File: config.mk
export PLATFORM = ihp-sg13g2
export DESIGN_NAME = stat_controller
export DESIGN_NICKNAME = d
export VERILOG_FILES = /design/src/rtl/stat_pkg.sv /design/src/rtl/stat_controller_key_edge_sync.sv /design/src/rtl/stat_controller.sv
export SDC_FILE = /design/constraint.sdc
export NUM_CORES = 1
export LEC_CHECK = 0
export BUFFER_PORTS_ARGS = -buffer_cell sg13g2_buf_2
export CAP_MARGIN = 15
export CORE_MARGIN = 20
export CORE_UTILIZATION = 58
export CTS_CLUSTER_DIAMETER = 100
export DETAILED_ROUTE_END_ITERATION = 10
export PLACE_DENSITY = 0.88
export SLEW_MARGIN = 20
export SYNTH_ARGS = -nofsm -noshare
export SYNTH_HDL_FRONTEND = slang
export SYNTH_HIERARCHICAL = 1
export SYNTH_SLANG_ARGS = --single-unit
File: constraint.sdc
create_clock -name i_clk -period 3.25 [get_ports i_clk]
set_clock_uncertainty 0.15 [all_clocks]
set_input_delay 0.325 -clock i_clk [delete_from_list [all_inputs] [get_ports i_clk]]
set_output_delay 0.325 -clock i_clk [all_outputs]
set_load 0.05 [all_outputs]
File: src/rtl/stat_pkg.sv
// Shared types, widths and the saturating edit helper for the player-stat block.
package stat_pkg;

   typedef enum logic [1:0] {IDLE = 2'd0, BUFF = 2'd1, COOL = 2'd2} buff_state_t;

   localparam int ATK_W = 5;
   localparam int SPD_W = 3;
   localparam int TMR_W = 32;

   // One saturating step: +1 up to i_max, -1 down to zero, both or neither = hold.
   function automatic logic [ATK_W-1:0] sat_step(
      input logic [ATK_W-1:0] i_val,
      input logic [ATK_W-1:0] i_max,
      input logic             i_inc,
      input logic             i_dec
   );
      logic [ATK_W-1:0] v_res;
      v_res = i_val;
      if (i_inc && !i_dec) begin
         if (i_val >= i_max) v_res = i_max;
         else                v_res = i_val + 5'd1;
      end else if (i_dec && !i_inc) begin
         if (i_val == 5'd0) v_res = 5'd0;
         else               v_res = i_val - 5'd1;
      end else begin
         v_res = i_val;
      end
      return v_res;
   endfunction

endpackage

File: src/rtl/stat_controller_key_edge_sync.sv
// Two-flop synchronizer for an asynchronous key level, with a one-cycle rising-edge pulse.
module key_edge_sync (
   input  logic i_clk,
   input  logic i_rst_n,
   input  logic i_key,
   output logic o_pulse
);

   logic r_sync1;
   logic r_sync2;
   logic r_prev;

   // Synchronizer chain plus previous-value flop for edge detection.
   always_ff @(posedge i_clk or negedge i_rst_n) begin
      if (!i_rst_n) begin
         r_sync1 <= 1'b0;
         r_sync2 <= 1'b0;
         r_prev  <= 1'b0;
      end else begin
         r_sync1 <= i_key;
         r_sync2 <= r_sync1;
         r_prev  <= r_sync2;
      end
   end

   assign o_pulse = r_sync2 & ~r_prev;

endmodule

File: src/rtl/stat_controller.sv
// Player attack/speed registers with key-driven saturating edits and a timed attack buff
// followed by a cooldown; feeds the seven-segment display stage.
module stat_controller #(
   parameter int unsigned ATK_INIT    = 5,
   parameter int unsigned SPD_INIT    = 1,
   parameter int unsigned ATK_MAX     = 31,
   parameter int unsigned SPD_MAX     = 7,
   parameter int unsigned BUFF_BONUS  = 8,
   parameter int unsigned BUFF_CYCLES = 50_000_000,
   parameter int unsigned COOL_CYCLES = 100_000_000
) (
   input  logic       i_clk,
   input  logic       i_rst_n,
   input  logic       i_key_inc,
   input  logic       i_key_dec,
   input  logic       i_sel,
   input  logic       i_lock,
   input  logic       i_buff_start,
   output logic [4:0] o_attack,
   output logic [2:0] o_speed,
   output logic       o_buff_active,
   output logic       o_cooldown
);
   import stat_pkg::*;

   localparam logic [TMR_W-1:0] TMR_ZERO  = {TMR_W{1'b0}};
   localparam logic [TMR_W-1:0] TMR_ONE   = {{(TMR_W-1){1'b0}}, 1'b1};
   localparam logic [TMR_W-1:0] BUFF_LOAD = TMR_W'(BUFF_CYCLES - 32'd1);
   localparam logic [TMR_W-1:0] COOL_LOAD = TMR_W'(COOL_CYCLES - 32'd1);

   logic              w_inc_pulse;
   logic              w_dec_pulse;
   buff_state_t       r_state;
   buff_state_t       w_state_nxt;
   logic [TMR_W-1:0]  r_timer;
   logic [TMR_W-1:0]  w_timer_nxt;
   logic [ATK_W-1:0]  r_base_atk;
   logic [SPD_W-1:0]  r_base_spd;
   logic [ATK_W:0]    w_boost_sum;

   key_edge_sync u_inc_sync (
      .i_clk   (i_clk),
      .i_rst_n (i_rst_n),
      .i_key   (i_key_inc),
      .o_pulse (w_inc_pulse)
   );

   key_edge_sync u_dec_sync (
      .i_clk   (i_clk),
      .i_rst_n (i_rst_n),
      .i_key   (i_key_dec),
      .o_pulse (w_dec_pulse)
   );

   // Base stat registers; a pulse seen while locked is simply lost.
   always_ff @(posedge i_clk or negedge i_rst_n) begin
      if (!i_rst_n) begin
         r_base_atk <= ATK_W'(ATK_INIT);
         r_base_spd <= SPD_W'(SPD_INIT);
      end else if (!i_lock && (w_inc_pulse ^ w_dec_pulse)) begin
         if (i_sel) begin
            r_base_spd <= SPD_W'(sat_step(ATK_W'(r_base_spd), ATK_W'(SPD_MAX),
                                          w_inc_pulse, w_dec_pulse));
         end else begin
            r_base_atk <= sat_step(r_base_atk, ATK_W'(ATK_MAX), w_inc_pulse, w_dec_pulse);
         end
      end
   end

   // Buff FSM state and shared down-counter.
   always_ff @(posedge i_clk or negedge i_rst_n) begin
      if (!i_rst_n) begin
         r_state <= IDLE;
         r_timer <= TMR_ZERO;
      end else begin
         r_state <= w_state_nxt;
         r_timer <= w_timer_nxt;
      end
   end

   // Next-state logic: the timer is loaded with length-1 so each phase lasts its full count.
   always_comb begin
      w_state_nxt = r_state;
      w_timer_nxt = r_timer;
      case (r_state)
         IDLE: begin
            if (i_buff_start) begin
               w_state_nxt = BUFF;
               w_timer_nxt = BUFF_LOAD;
            end else begin
               w_timer_nxt = TMR_ZERO;
            end
         end
         BUFF: begin
            if (r_timer == TMR_ZERO) begin
               w_state_nxt = COOL;
               w_timer_nxt = COOL_LOAD;
            end else begin
               w_timer_nxt = r_timer - TMR_ONE;
            end
         end
         COOL: begin
            if (r_timer == TMR_ZERO) begin
               w_state_nxt = IDLE;
            end else begin
               w_timer_nxt = r_timer - TMR_ONE;
            end
         end
         default: begin
            w_state_nxt = IDLE;
            w_timer_nxt = TMR_ZERO;
         end
      endcase
   end

   // Boosted attack is summed one bit wider so the ceiling check sees the carry.
   always_comb begin
      w_boost_sum = {1'b0, r_base_atk} + (ATK_W+1)'(BUFF_BONUS);
      if (r_state == BUFF) begin
         if (w_boost_sum > (ATK_W+1)'(ATK_MAX)) o_attack = ATK_W'(ATK_MAX);
         else                                   o_attack = w_boost_sum[ATK_W-1:0];
      end else begin
         o_attack = r_base_atk;
      end
   end

   assign o_speed       = r_base_spd;
   assign o_buff_active = (r_state == BUFF);
   assign o_cooldown    = (r_state == COOL);

endmodule

**Word level (Yosys, flattened, before mapping)**

Index checks and enable logic that the tools add are counted.

- Bitwise gates (word level): 6
- Order comparisons: 3
- Reduce and logical (&&, ||, !) cells: 14
- Equality and inequality tests: 6
- Multiplexer cells: 18
- $add $sub $neg: 6

Operators by type and width:

| operator | number |
|---|---|
| $pmux W32 S3 | 1 |
| $mux W32 | 2 |
| $logic_not A32 Y1 | 1 |
| $sub A32 B1 Y32 const B | 1 |
| $mux W5 | 6 |
| $mux W26 | 1 |
| $mux W3 | 4 |
| $reduce_and A3 Y1 | 3 |
| $add A5 B4 Y6 const B | 1 |
| $gt A6 B5 Y1 const B | 1 |
| $mux W2 | 3 |
| $pmux W2 S3 | 1 |
| $add A5 B1 Y5 const B | 1 |
| $ge A5 B5 Y1 const B | 1 |
| $logic_not A5 Y1 | 1 |
| $sub A5 B1 Y5 const B | 1 |
| $ne A2 B1 Y1 const B | 2 |
| $ne A2 B2 Y1 const B | 2 |
| $add A3 B1 Y3 const B | 1 |
| $ge A3 B3 Y1 const B | 1 |
| $logic_and A1 B1 Y1 | 3 |
| $logic_not A1 Y1 | 3 |
| $logic_not A3 Y1 | 1 |
| $not A1 Y1 | 3 |
| other kinds (7) | 8 |

- Output and inout bits: 10
- Bits of input ports: 7
- Word-level logic and storage cells: 63
- Register bits after elaboration: 48

**Longest topological paths before layout**

Gate-level depths: netlist of the first run.

- Depth in word-level cells: 6
- Gate-level depth with buffers: 8
- Gate-level depth less buffers: 7

**Modules after synthesis**

Netlist of the first run, hierarchy kept.

By module, submodules not included:

| module | instances | area each (um^2) | cells an instance |
|---|---|---|---|
| stat_controller | 1 | 4280.1 | 265 |
| key_edge_sync | 2 | 159.7 | 4 |

**Least setup slack after synthesis of the first run**

Ideal clock, no wire load.

- Path type: flip-flop to flip-flop
- Start: reg r_timer[9]
- End: reg r_timer[30]
- Clock period less this slack: 1.431 ns
- Path buffers: 1
- Stages on the path, launching flop included: 8
- Setup slack: 1.819 ns
- Arrival: 1.161 ns
- Required time: 2.980 ns
- Cell sequence: dfrbpq_1 > nor4_2 > and4_2 > and4_1 > buf_8 > and3_2 > nand4_1 > nand2b_1

- Word-level cells in the longest chain between the ends: 3
- Elaborated cells on any way between the ends: 6
- Those cells by class: add/sub (1); eq/ne (1); mux (3); reduce/logical (1)

Ends and longest elaborated chain:

| item | line | text |
|---|---|---|
| from (decl) | stat_controller.sv:35 | `logic [TMR_W-1:0] r_timer;` |
| from (signal assigned) | stat_controller.sv:77 | `r_timer <= w_timer_nxt;` |
| $sub A32 B1 Y32 / $logic_not A32 Y1 (equally long branches) | -- |  |
| $mux W32 (on tied branches) | stat_controller.sv:103, stat_controller.sv:95 |  |
| $pmux W32 S3 | stat_controller.sv:85 | `case (r_state)` |

Several ways; a longest one is shown, not always the timed one. The select of a mux whose other input is x is not followed.
A chain may end at the register's enable or synchronous reset.

**Worst setup path in the final report of the first run**

- Start: reg r_timer[0]
- End: reg r_timer[3]

Same word-level chain as after synthesis.

==> results of run 1 <==
## Yosys cell counts
cell | n | share of area (%)
nand3_1 | 13 | 2.6
nand3b_1 | 6 | 1.7
inv_2 | 1 | 0.16
nor3_1 | 14 | 2.8
a21oi_2 | 1 | 0.32
a21oi_1 | 17 | 3.4
nor4_1 | 1 | 0.24
xnor2_1 | 9 | 2.8
mux2_1 | 2 | 0.79
and3_1 | 1 | 0.28
a22oi_1 | 1 | 0.24
buf_8 | 2 | 1.0
nor4_2 | 5 | 2.4
and3_2 | 2 | 0.55
inv_1 | 9 | 1.1
buf_2 | 1 | 0.20
buf_1 | 1 | 0.16
nor2b_1 | 7 | 1.4
a21o_1 | 5 | 1.4
or2_1 | 5 | 0.99
nand2b_1 | 12 | 2.4
nand4_1 | 3 | 0.71
nor2_1 | 18 | 2.8
nand2_2 | 1 | 0.24
xor2_1 | 4 | 1.3
o21ai_1 | 44 | 8.7
or3_1 | 1 | 0.28
and4_1 | 1 | 0.32
a221oi_1 | 2 | 0.63
dfrbpq_1 | 48 | 51
and4_2 | 1 | 0.36
nand2_1 | 21 | 3.3
and2_1 | 6 | 1.2
nor2b_2 | 3 | 0.83
buf_4 | 4 | 1.3
or4_1 | 1 | 0.32
## worst max path at each step
stage	startpoint	endpoint	slack, ps	depth (start not counted)
2_1_floorplan	r_timer[9]$_DFFE_PN0P_	r_timer[30]$_DFFE_PN0P_	1820	7
3_3_place_gp	r_timer[0]$_DFFE_PN0P_	r_timer[1]$_DFFE_PN0P_	1530	6
3_5_place_dp	r_timer[0]$_DFFE_PN0P_	r_timer[1]$_DFFE_PN0P_	1470	6
4_1_cts	r_timer[0]$_DFFE_PN0P_	r_timer[1]$_DFFE_PN0P_	1450	6
5_1_grt	r_timer[0]$_DFFE_PN0P_	r_timer[1]$_DFFE_PN0P_	1280	6
6_report	r_timer[0]$_DFFE_PN0P_	r_timer[3]$_DFFE_PN0P_	1430	6
## per-layer routing
layer / wire length [microns] / GRT usage, %
Metal5: 0 / 0
Metal4: 199 / 0.05731
Metal3: 3075 / 10.01
Metal2: 3763 / 15.24
## registers in the layout (all words and copies together) (netlist names)
signal,flops
o_speed,3
r_base_atk,5
r_state,2
r_timer,32
u_dec_sync/r_prev,1
u_dec_sync/r_sync1,1
u_dec_sync/r_sync2,1
u_inc_sync/r_prev,1
u_inc_sync/r_sync1,1
u_inc_sync/r_sync2,1
## power breakdown
part           internal (mW)  total [mW]  switching [mW]
Combinational         0.0654       0.193           0.128
Clock                  0.102       0.223           0.121
Sequential             0.822       0.858          0.0364
## critical path, delay by kind of cell, from the launching register on
kind                   cells  cell delay (ps)
AND/OR/NAND/NOR            3              750
flip-flops                 1              230
buffers and inverters      1              210
AO/OA/AOI/OAI              2              360
## cells by family (layout without fill, tap and decap cells)
kind of cell	count (synthesis)	count (layout)	share of synthesized area (%)
AND/OR/NAND/NOR	122	122	25.52
AO/OA/AOI/OAI	70	70	14.59
flip-flops	48	48	51.12
buffers and inverters	18	48	3.866
XOR/XNOR	13	13	4.103
multiplexers	2	2	0.7890
## placed cells by master (no fill, tap or decap)
master	n
buf_4	9
or4_1	1
nand3b_1	6
nand4_1	3
mux2_1	2
and4_1	1
buf_2	16
nor4_2	5
and2_1	6
inv_2	1
a21oi_1	17
inv_1	9
nand2_2	1
and4_2	1
a21oi_2	1
nand3_1	13
nor2b_2	3
and3_2	2
a221oi_1	2
nor3_1	14
a21o_1	5
dfrbpq_1	48
o21ai_1	44
or3_1	1
nand2_1	21
xnor2_1	9
nor2_1	18
xor2_1	4
nand2b_1	12
nor2b_1	7
and3_1	1
a22oi_1	1
nor4_1	1
buf_1	13
or2_1	5
## layout make-up
type	instances	area [sq um]	area share, %
Timing Repair Buffer	29	239.5	4.940
Inverter	10	56.25	1.160
Clock buffer	9	130.6	2.695
Multi-Input combinational cell	207	2070	42.70
Sequential cell	48	2351	48.50
==> summary.txt, run 1 <==
Pwr
  • Overall Power: 1.275 mW
  • Largest vdd supply drop: ~0.0021 V
  • Leakage component of the power: 181.6 nW
  • PwrDens: 262.9 nW/um^2

Timing
  • Final critical path time including I/O delays and setup: 1817 ps
  • Final TNS setup: 0 ps
  • Setup repair after global routing missed its margin: false
  • Final cycle utilization of the critical path: 55.92%
  • Transition time at the pin with the least slew margin: about 300 ps
  • Final worst-path setup slack: ~1400 ps
  • Achievable frequency: 550.3 MHz
  • Max-fanout violation count: 0
  • Slew Limit Headroom: 88.03%
  • Final hold violation count: 0
  • Worst Hold Margin: 33.28 ps
  • Setup Viol. Count Final: 0
  • Final Max Tran Viols: 0

Setup path
  • Worst reg-to-reg path cell count: 6
  • Crit path DAT: 1770 ps
  • Critical R2R Launch: r_timer[0]$_DFFE_PN0P_
  • Crit. End Element: flop
  • Launching element type of the critical path: flop
  • Cells along the critical path: nor4_2 > and3_2 > nand3b_1 > a21oi_2 > buf_1 > o21ai_1
  • CP max stage cell: nand3b_1
  • Crit Reg-Reg Endpoint: r_timer[3]$_DFFE_PN0P_
  • Reg-to-reg slack, setup: 1430 ps
  • Required time of the critical path: 3200 ps
  • Category of the most critical setup path: flop to flop
  • Max incr delay on CP: approximately 270 ps
  • Crit-path max FO: 8

Clock network
  • Total setup buffers inserted after CTS: 0
  • CTS resizes: 0
  • Clock Tree Root: buf_4
  • CTS tree: built
  • Clock-pin slew on the worst setup and hold paths: about 40 ps
  • Clock latency reported for the late side of the worst-skew pair: 230 ps
  • H-tree depth reported by CTS: 3
  • Total number of clock tree sinks: between 40 and 50
  • Post-cts hold buffer count: 0
  • Clock buffers created by TritonCTS: 9
  • Max Root-Sink Buffers: 2

Route
  • Iteration-0 DRC Markers: 97
  • Routed len/inst: 23.23 microns
  • Via count normalized by instance count: 6.611
  • Remaining routing DRC violations: 0
  • Post-DRT Antenna Nets: 0
  • First-pass iteration count of the detailed router: 4
  • Total via count in the routed design: 2003
  • Post-detailed-routing wire length: 7.038 mm

Min path
  • Hold path startpoint: i_key_dec
  • Cell depth of the worst min-delay path: 1
  • Worst min-delay path class: primary input to flop
  • Hold path endpoint: u_dec_sync/r_sync1$_DFF_PN0_

Synthesis
  • Synth cell types: 36
  • Flip-flop and latch count after synthesis: 48
  • Gate Count Post-Synth: 273
  • Post-Synthesis Mean Instance Area: 16.85 sq um
  • Mapped cell area: roughly 4600 sq um
  • Synthesis Warnings: 5
  • Sequential fraction of the synthesis area: 51.12%
  • Net Count, Synth: between 200 and 300

Finish
  • Share of final-layout standard cells stronger than drive strength 1: between 10% and 20%
  • Fillcell total: 370
  • Final design instance area without fill: 4848 sq um
  • Final net count: 312
  • Final core utilization: 65.65%
  • # diodes: 0
  • Non-Filler Instances: about 300
  • Area delta synth->final: 5.404%

Placement
  • Worst slack at placement: 1465 ps
  • Total half-perimeter wirelength after legalization and detailed placement: 5.348 mm
  • Cell total after placement: 294
  • Count of input and output buffers: 16
  • DP Area: 4717 sq um
  • Gpl congestion: between 0.4 and 0.5

Die
  • Tap cell count: 0
  • Die Span Y: 129.1 microns
  • Initial core utilization: 62.29%
  • I/O pins: 17
  • Core Area: 7385 sq um
  • Number of placement rows: 22
  • Die outline width: 129.1 microns
  • Overall die area: 16650 sq um

Outcome
  • Status: finished, final reports clean

GRT
  • Total congestion overflow: 0
  • Via count of the first global-routing pass: approximately 2.0k
  • Antenna violations before repair: 0
  • Global-route wire length before repair: 11.60 mm
  • Pin count of the biggest net entering global routing: 9
  • Global-route total usage across every layer: 6.174%

Flow run
  • Reported max-cap violation count: 0
Power figures use the tool's default switching activity.
==> inputs of run 2 (changes only) <==
- CORE_UTILIZATION: 58 -> 54
- PLACE_DENSITY: 0.88 -> 0.87
- clock period: 3.25 -> 1.6 ns (I/O delays scaled with it)
==> summary.txt, run 2 (synthesis gave the netlist of run 1 again) <==
GRT
  • Total congestion overflow: 0 (unchanged)
  • Via count of the first global-routing pass: 2089 (+3.6%)
  • Antenna violations before repair: 0 (unchanged)
  • Global-route total usage across every layer: 6.118% (-0.056 points)
  • Global-route wire length before repair: 12.14 mm (+4.7%)
  • Pin count of the biggest net entering global routing: 9 (unchanged)

Route
  • Total via count in the routed design: 2040 (+1.8%)
  • Routed len/inst: 23.34 microns (+0.50%)
  • Remaining routing DRC violations: 0 (unchanged)
  • First-pass iteration count of the detailed router: 4 (unchanged)
  • Post-DRT Antenna Nets: 0 (unchanged)
  • Iteration-0 DRC Markers: 112 (+15%)
  • Via count normalized by instance count: 6.395 (-3.3%)
  • Post-detailed-routing wire length: 7.447 mm (+5.8%)

Setup path
  • Most prevalent standard cell on the critical path: and4_2
  • Crit path DAT: 1500 ps (-270 ps)
  • Max incr delay on CP: 250 ps (-20 ps)
  • CP max stage cell: and4_2
  • Category of the most critical setup path: flop to flop
  • Buffers & Inverters on Critical Path: 0 (-1)
  • Cells along the critical path: nor4_2 > and4_2 > and4_2 > and3_2 > nand4_1 > nand2b_1
  • Required time of the critical path: 1560 ps (-1640 ps)
  • Crit. End Element: flop
  • Crit-path max FO: 6 (-2)
  • Family with the most delay on the worst path: simple AND/OR/NAND/NOR gates
  • Launching element type of the critical path: flop

Pwr
  • Cell internal pwr: 2.013 mW (+100%)
  • Leakage component of the power: 213.4 nW (+18%)
  • Net switching power: 0.5920 mW (+110%)
  • Overall Power: 2.605 mW (+100%)
  • Gate power share: 15.5% (+0.3 points)
  • Seq pwr share: 66.9% (-0.4 points)
  • Switching share of power: 22.73% (+0.32 points)
  • Clock network fraction of total power: 17.6% (about the same)
  • PwrDens: 520.4 nW/um^2 (+98%)
  • Largest vdd supply drop: 0.003008 V (+45%)

Die
  • Initial core utilization: 57.71% (-4.6 points)
  • Die outline width: 132.3 microns (+2.5%)
  • I/O pins: 17 (unchanged)
  • Overall die area: 17500 sq um (+5.1%)
  • Tap cell count: 0 (unchanged)
  • Core Area: 7971 sq um (+7.9%)
  • Die Span Y: 132.3 microns (+2.5%)
  • Number of placement rows: 23 (+4.5%)

Clock network
  • Clock-pin slew on the worst setup and hold paths: 50 ps (about the same)
  • CTS tree: built
  • Clock latency reported for the late side of the worst-skew pair: 230 ps (about the same)
  • Max Root-Sink Buffers: 2 (unchanged)
  • Total number of clock tree sinks: 48 (unchanged)
  • H-tree depth reported by CTS: 3 (unchanged)
  • Clock Tree Root: buf_4
  • Clock buffers created by TritonCTS: 9 (unchanged)

Finish
  • Final net count: 328 (+5.1%)
  • Share of final-layout standard cells stronger than drive strength 1: 13.79% (+0.92 points)
  • Area delta synth->final: 8.836%
  • Flip-flop count of the largest register after layout: 32 (unchanged)
  • Top reg by flops: r_timer
  • # diodes: 0 (unchanged)
  • Commonest non-fill, non-tap cells in the layout: dfrbpq_1 (48), o21ai_1 (44), buf_1 (23)
  • Final design instance area without fill: 5006 sq um (+3.3%)
  • Most frequent standard cell in the layout excluding fill and tap cells: dfrbpq_1

Timing
  • Setup repair after global routing missed its margin: true
  • Final Max Tran Viols: 0 (unchanged)
  • Final hold violation count: 0 (unchanged)
  • Max-fanout violation count: 0 (unchanged)
  • Setup Viol. Count Final: 0 (unchanged)
  • Final critical path time including I/O delays and setup: 1542 ps (-275.4 ps)
  • Slew Limit Headroom: 88.16% (+0.13 points)
  • Achievable frequency: 648.6 MHz (+18%)
  • Transition time at the pin with the least slew margin: 296.8 ps (-3.282 ps)
  • Final cycle utilization of the critical path: 96.37% (+40 points)

Outcome
  • Status: finished, final reports clean

Flow run
  • Reported max-cap violation count: 0 (unchanged)

Placement
  • Count of input and output buffers: 16 (unchanged)
  • Gpl congestion: 0.4735 (-0.80%)
  • Total half-perimeter wirelength after legalization and detailed placement: 5.547 mm (+3.7%)
  • DP Area: 4834 sq um (+2.5%)

Min path
  • Worst min-delay path class: primary input to async pin
run 2: cell type report:
class | count | area, sq um
clock buffer | 9 | 130.6
multi-input combinational | 207 | 2072
inverter | 10 | 56.25
fill | 394 | 2965
sequential | 48 | 2351
timing repair buffer | 45 | 395.5
run 2: path summary, 6_finish.rpt:
kind | from | end | slack, ps | cells after the start
setup / recovery | r_timer[18]$_DFFE_PN0P_ | r_timer[30]$_DFFE_PN0P_ | 60 | 6
hold / removal | i_rst_n | r_timer[3]$_DFFE_PN0P_ | 30 | 1
setup reg to reg | r_timer[18]$_DFFE_PN0P_ | r_timer[30]$_DFFE_PN0P_ | 60 | 6
hold reg to reg | u_dec_sync/r_sync1$_DFF_PN0_ | u_dec_sync/r_sync2$_DFF_PN0_ | 50 | 0
max in group asynchronous | i_rst_n | u_inc_sync/r_prev$_DFF_PN0_ | 810 | 3
min in group i_clk | i_buff_start | r_timer[21]$_DFFE_PN0P_ | 40 | 3
run 2: layer usage:
metal,wire (microns),GRT usage (%),up-vias
Metal5,0,0,-
Metal4,331,0.05382,0
Metal3,2971,9.104,54
Metal2,4144,16.23,896
Metal1,-,-,1090
run 2: power groups by stage:
stage | logic (mW) | clock network, mW | registers [mW]
after CTS | 0.407 | 0.476 | 1.74
final | 0.404 | 0.458 | 1.74
after floorplan | 0.253 | 0 | 1.77
after global routing | 0.441 | 0.513 | 1.75
after global placement | 0.389 | 0 | 1.76
after detailed placement | 0.400 | 0 | 1.76
run 2: per-stage QoR:
stage          setup TNS (ps)  hold WS (ps)  util (%)  setup slack (ps)  cells
6_report                    0         29.76     62.80             58.10    319
5_1_grt                -65.00         2.820     62.80            -35.44    319
4_1_cts                     0         13.05     62.69             23.53    318
3_5_place_dp                0         34.22     60.64             54.52    307
3_3_place_gp                0         33.69     60.64             124.9    307
2_1_floorplan               0         33.58         -             169.2    273
run 2: timing repair:
item	CTS	global route
setup buffers	0	1
hold endpoints to repair	2	0
gates resized for setup	0	1
setup endpoints to repair	0	9
hold buffers	2	0
==> inputs of run 3 (changes only) <==
==> constraint.sdc (replaced) <==
create_clock -name i_clk -period 1.28 [get_ports i_clk]
set_clock_uncertainty 0.15 [all_clocks]
set_input_delay 0.128 -clock i_clk [delete_from_list [all_inputs] [get_ports i_clk]]
set_output_delay 0.128 -clock i_clk [all_outputs]
set_load 0.01 [all_outputs]
==> summary.txt, run 3 (synthesis gave the netlist of run 1 again) <==
Outcome
  • Status: complete, but fails checks
  • Violated checks: negative setup slack

Die
  • Core Area: 7971 sq um (unchanged)
  • Initial core utilization: 57.71% (unchanged)
  • Die outline width: 132.3 microns (unchanged)
  • Die Span Y: 132.3 microns (unchanged)
  • Tap cell count: 0 (unchanged)
  • Overall die area: 17500 sq um (unchanged)
  • I/O pins: 17 (unchanged)
  • Number of placement rows: 23 (unchanged)

Setup path
  • Required time of the critical path: 1240 ps (-320 ps)
  • Cells along the critical path: nor4_2 > nand4_1 > nand3b_1 > buf_1 > a21oi_2 > buf_2 > o21ai_1
  • CP max stage cell: dfrbpq_2
  • Crit path DAT: 1480 ps (-20 ps)
  • Crit-path max FO: 4 (-2)
  • Launching element type of the critical path: flop
  • Buffers & Inverters on Critical Path: 2 (+2)
  • Family with the most delay on the worst path: simple AND/OR/NAND/NOR gates
  • Crit. End Element: flop
  • Max incr delay on CP: 200 ps (-50 ps)
  • Category of the most critical setup path: flop to flop

Timing
  • Worst Hold Margin: 32.08 ps (+2.319 ps)
  • Transition time at the pin with the least slew margin: 290.1 ps (-6.680 ps)
  • Final critical path time including I/O delays and setup: 1521 ps (-20.41 ps)
  • Setup Viol. Count Final: 33 (+33)
  • Final cycle utilization of the critical path: 118.9% (+22 points)
  • Setup repair after global routing missed its margin: true
  • Final Max Tran Viols: 0 (unchanged)
  • Max-fanout violation count: 0 (unchanged)
  • Final hold violation count: 0 (unchanged)
  • Final worst-path setup slack: -241.5 ps (-299.6 ps)
  • Slew Limit Headroom: 88.43% (+0.27 points)
  • Achievable frequency: 657.3 MHz (+1.3%)

Finish
  • # diodes: 0 (unchanged)
  • Area delta synth->final: 24.73%
  • Flip-flop count of the largest register after layout: 32 (unchanged)
  • Most frequent standard cell in the layout excluding fill and tap cells: buf_1
  • Fillcell total: 332 (-16%)
  • Final core utilization: 71.98% (+9.2 points)
  • Commonest non-fill, non-tap cells in the layout: buf_1 (85), o21ai_1 (44), dfrbpq_1 (41)
  • Final net count: 398 (+21%)
  • Top reg by flops: r_timer
  • Area taken by multi-input logic gates: 2179 sq um (+5.2%)
  • Reg area: 2364 sq um (+0.54%)
  • Share of final-layout standard cells stronger than drive strength 1: 21.97% (+8.2 points)

Clock network
  • Clock buffers created by TritonCTS: 9 (unchanged)
  • Total number of clock tree sinks: 48 (unchanged)
  • Max Root-Sink Buffers: 2 (unchanged)
  • H-tree depth reported by CTS: 3 (unchanged)
  • Clock-pin slew on the worst setup and hold paths: 50 ps (about the same)
  • Clock latency reported for the late side of the worst-skew pair: 230 ps (about the same)
  • CTS tree: built
  • Clock Tree Root: buf_4

Route
  • Via count normalized by instance count: 6.258 (-2.1%)
  • Remaining routing DRC violations: 0 (unchanged)
  • First-pass iteration count of the detailed router: 4 (unchanged)
  • Routed len/inst: 23.12 microns (-0.98%)
  • Iteration-0 DRC Markers: 192 (+71%)
  • Total via count in the routed design: 2478 (+21%)
  • Post-DRT Antenna Nets: 0 (unchanged)
  • Post-detailed-routing wire length: 9.154 mm (+23%)

GRT
  • Total congestion overflow: 0 (unchanged)
  • Metal3 usage in global routing: 9.771% (+0.67 points)
  • Metal2 layer usage reported by global route: 20.05% (+3.8 points)
  • Pin count of the biggest net entering global routing: 9 (unchanged)
  • Antenna violations before repair: 0 (unchanged)
  • GR Layer Usage Metal4: 0.2422% (+0.19 points)
  • Global-route total usage across every layer: 7.174% (+1.1 points)
  • Global-route layer with the greatest usage: Metal2
  • Via count of the first global-routing pass: 2299 (+10%)
  • Global-route wire length before repair: 14.16 mm (+17%)

Flow run
  • Reported max-cap violation count: 0 (unchanged)

Placement
  • Count of input and output buffers: 16 (unchanged)
  • Total half-perimeter wirelength after legalization and detailed placement: 6.439 mm (+16%)
  • Gpl congestion: 0.4686 (-1.0%)

Min path
  • Worst min-delay path class: primary input to flop

Pwr
  • Largest vdd supply drop: 0.006648 V (+120%)
  • Overall Power: 3.253 mW (+25%)
  • Leakage component of the power: 182.0 nW (-15%)
  • PwrDens: 567.0 nW/um^2 (+9.0%)
==> run 3: layout make-up <==
class	count	share of cell area, %
sequential	48	41.21
multi-input combinational	207	37.98
timing repair buffer	115	16.67
clock buffer	16	3.163
inverter	10	0.9804
==> run 3: per-stage QoR <==
step | setup WS [ps] | cells | instance area (sq um) | setup TNS [ps]
after detailed placement | -198.1 | 363 | 5251 | -3505
after floorplan | -81.62 | 273 | 4609 | -957.2
after CTS | -146.4 | 389 | 5621 | -3220
after global placement | -109.8 | 363 | 5251 | -1934
final | -241.5 | 396 | 5737 | -5428
after global routing | -302.8 | 396 | 5737 | -7788
==> run 3: path summary, 6_finish.rpt <==
kind	start	end	slack, ps	depth (start not counted)
worst max-delay path	r_timer[26]$_DFFE_PN0P_	r_timer[23]$_DFFE_PN0P_	-240	7
min in group asynchronous	i_rst_n	r_timer[9]$_DFFE_PN0P_	350	2
worst min register to register	u_dec_sync/r_sync1$_DFF_PN0_	u_dec_sync/r_sync2$_DFF_PN0_	50	0
worst min-delay path	i_lock	r_base_atk[0]$_DFFE_PN1P_	30	4
worst max register to register	r_timer[26]$_DFFE_PN0P_	r_timer[23]$_DFFE_PN0P_	-240	7
max in group asynchronous	i_rst_n	r_base_atk[2]$_DFFE_PN1P_	250	4
==> run 3: metal layers <==
layer / vias up / routed length (microns)
Metal1: 1235 / -
Metal2: 1132 / 5136
Metal3: 109 / 3530
Metal4: 2 / 473
Metal5: - / 14
==> run 3: what timing repair did <==
item                                   4_1_cts  5_1_grt
endpoints found under the hold margin        5        0
gates resized for setup                     19       20
setup endpoints to repair                   39       42
hold buffers                                 4        0
gates cloned                                 0        0
pin swaps                                   17       15
setup buffers                                8       11
==> run 3: tightest hold or removal path, stage by stage <==
cell and delay, ps:
buf_2 60, nor3_1 80, o21ai_1 60, o21ai_1 50
==> run 3: power breakdown <==
group / total (mW) / internal (mW) / switching (mW)
Combinational: 0.414 / 0.188 / 0.226
Clock: 0.655 / 0.320 / 0.335
Sequential: 2.18 / 2.09 / 0.0964
Total: 3.25 / 2.60 / 0.657
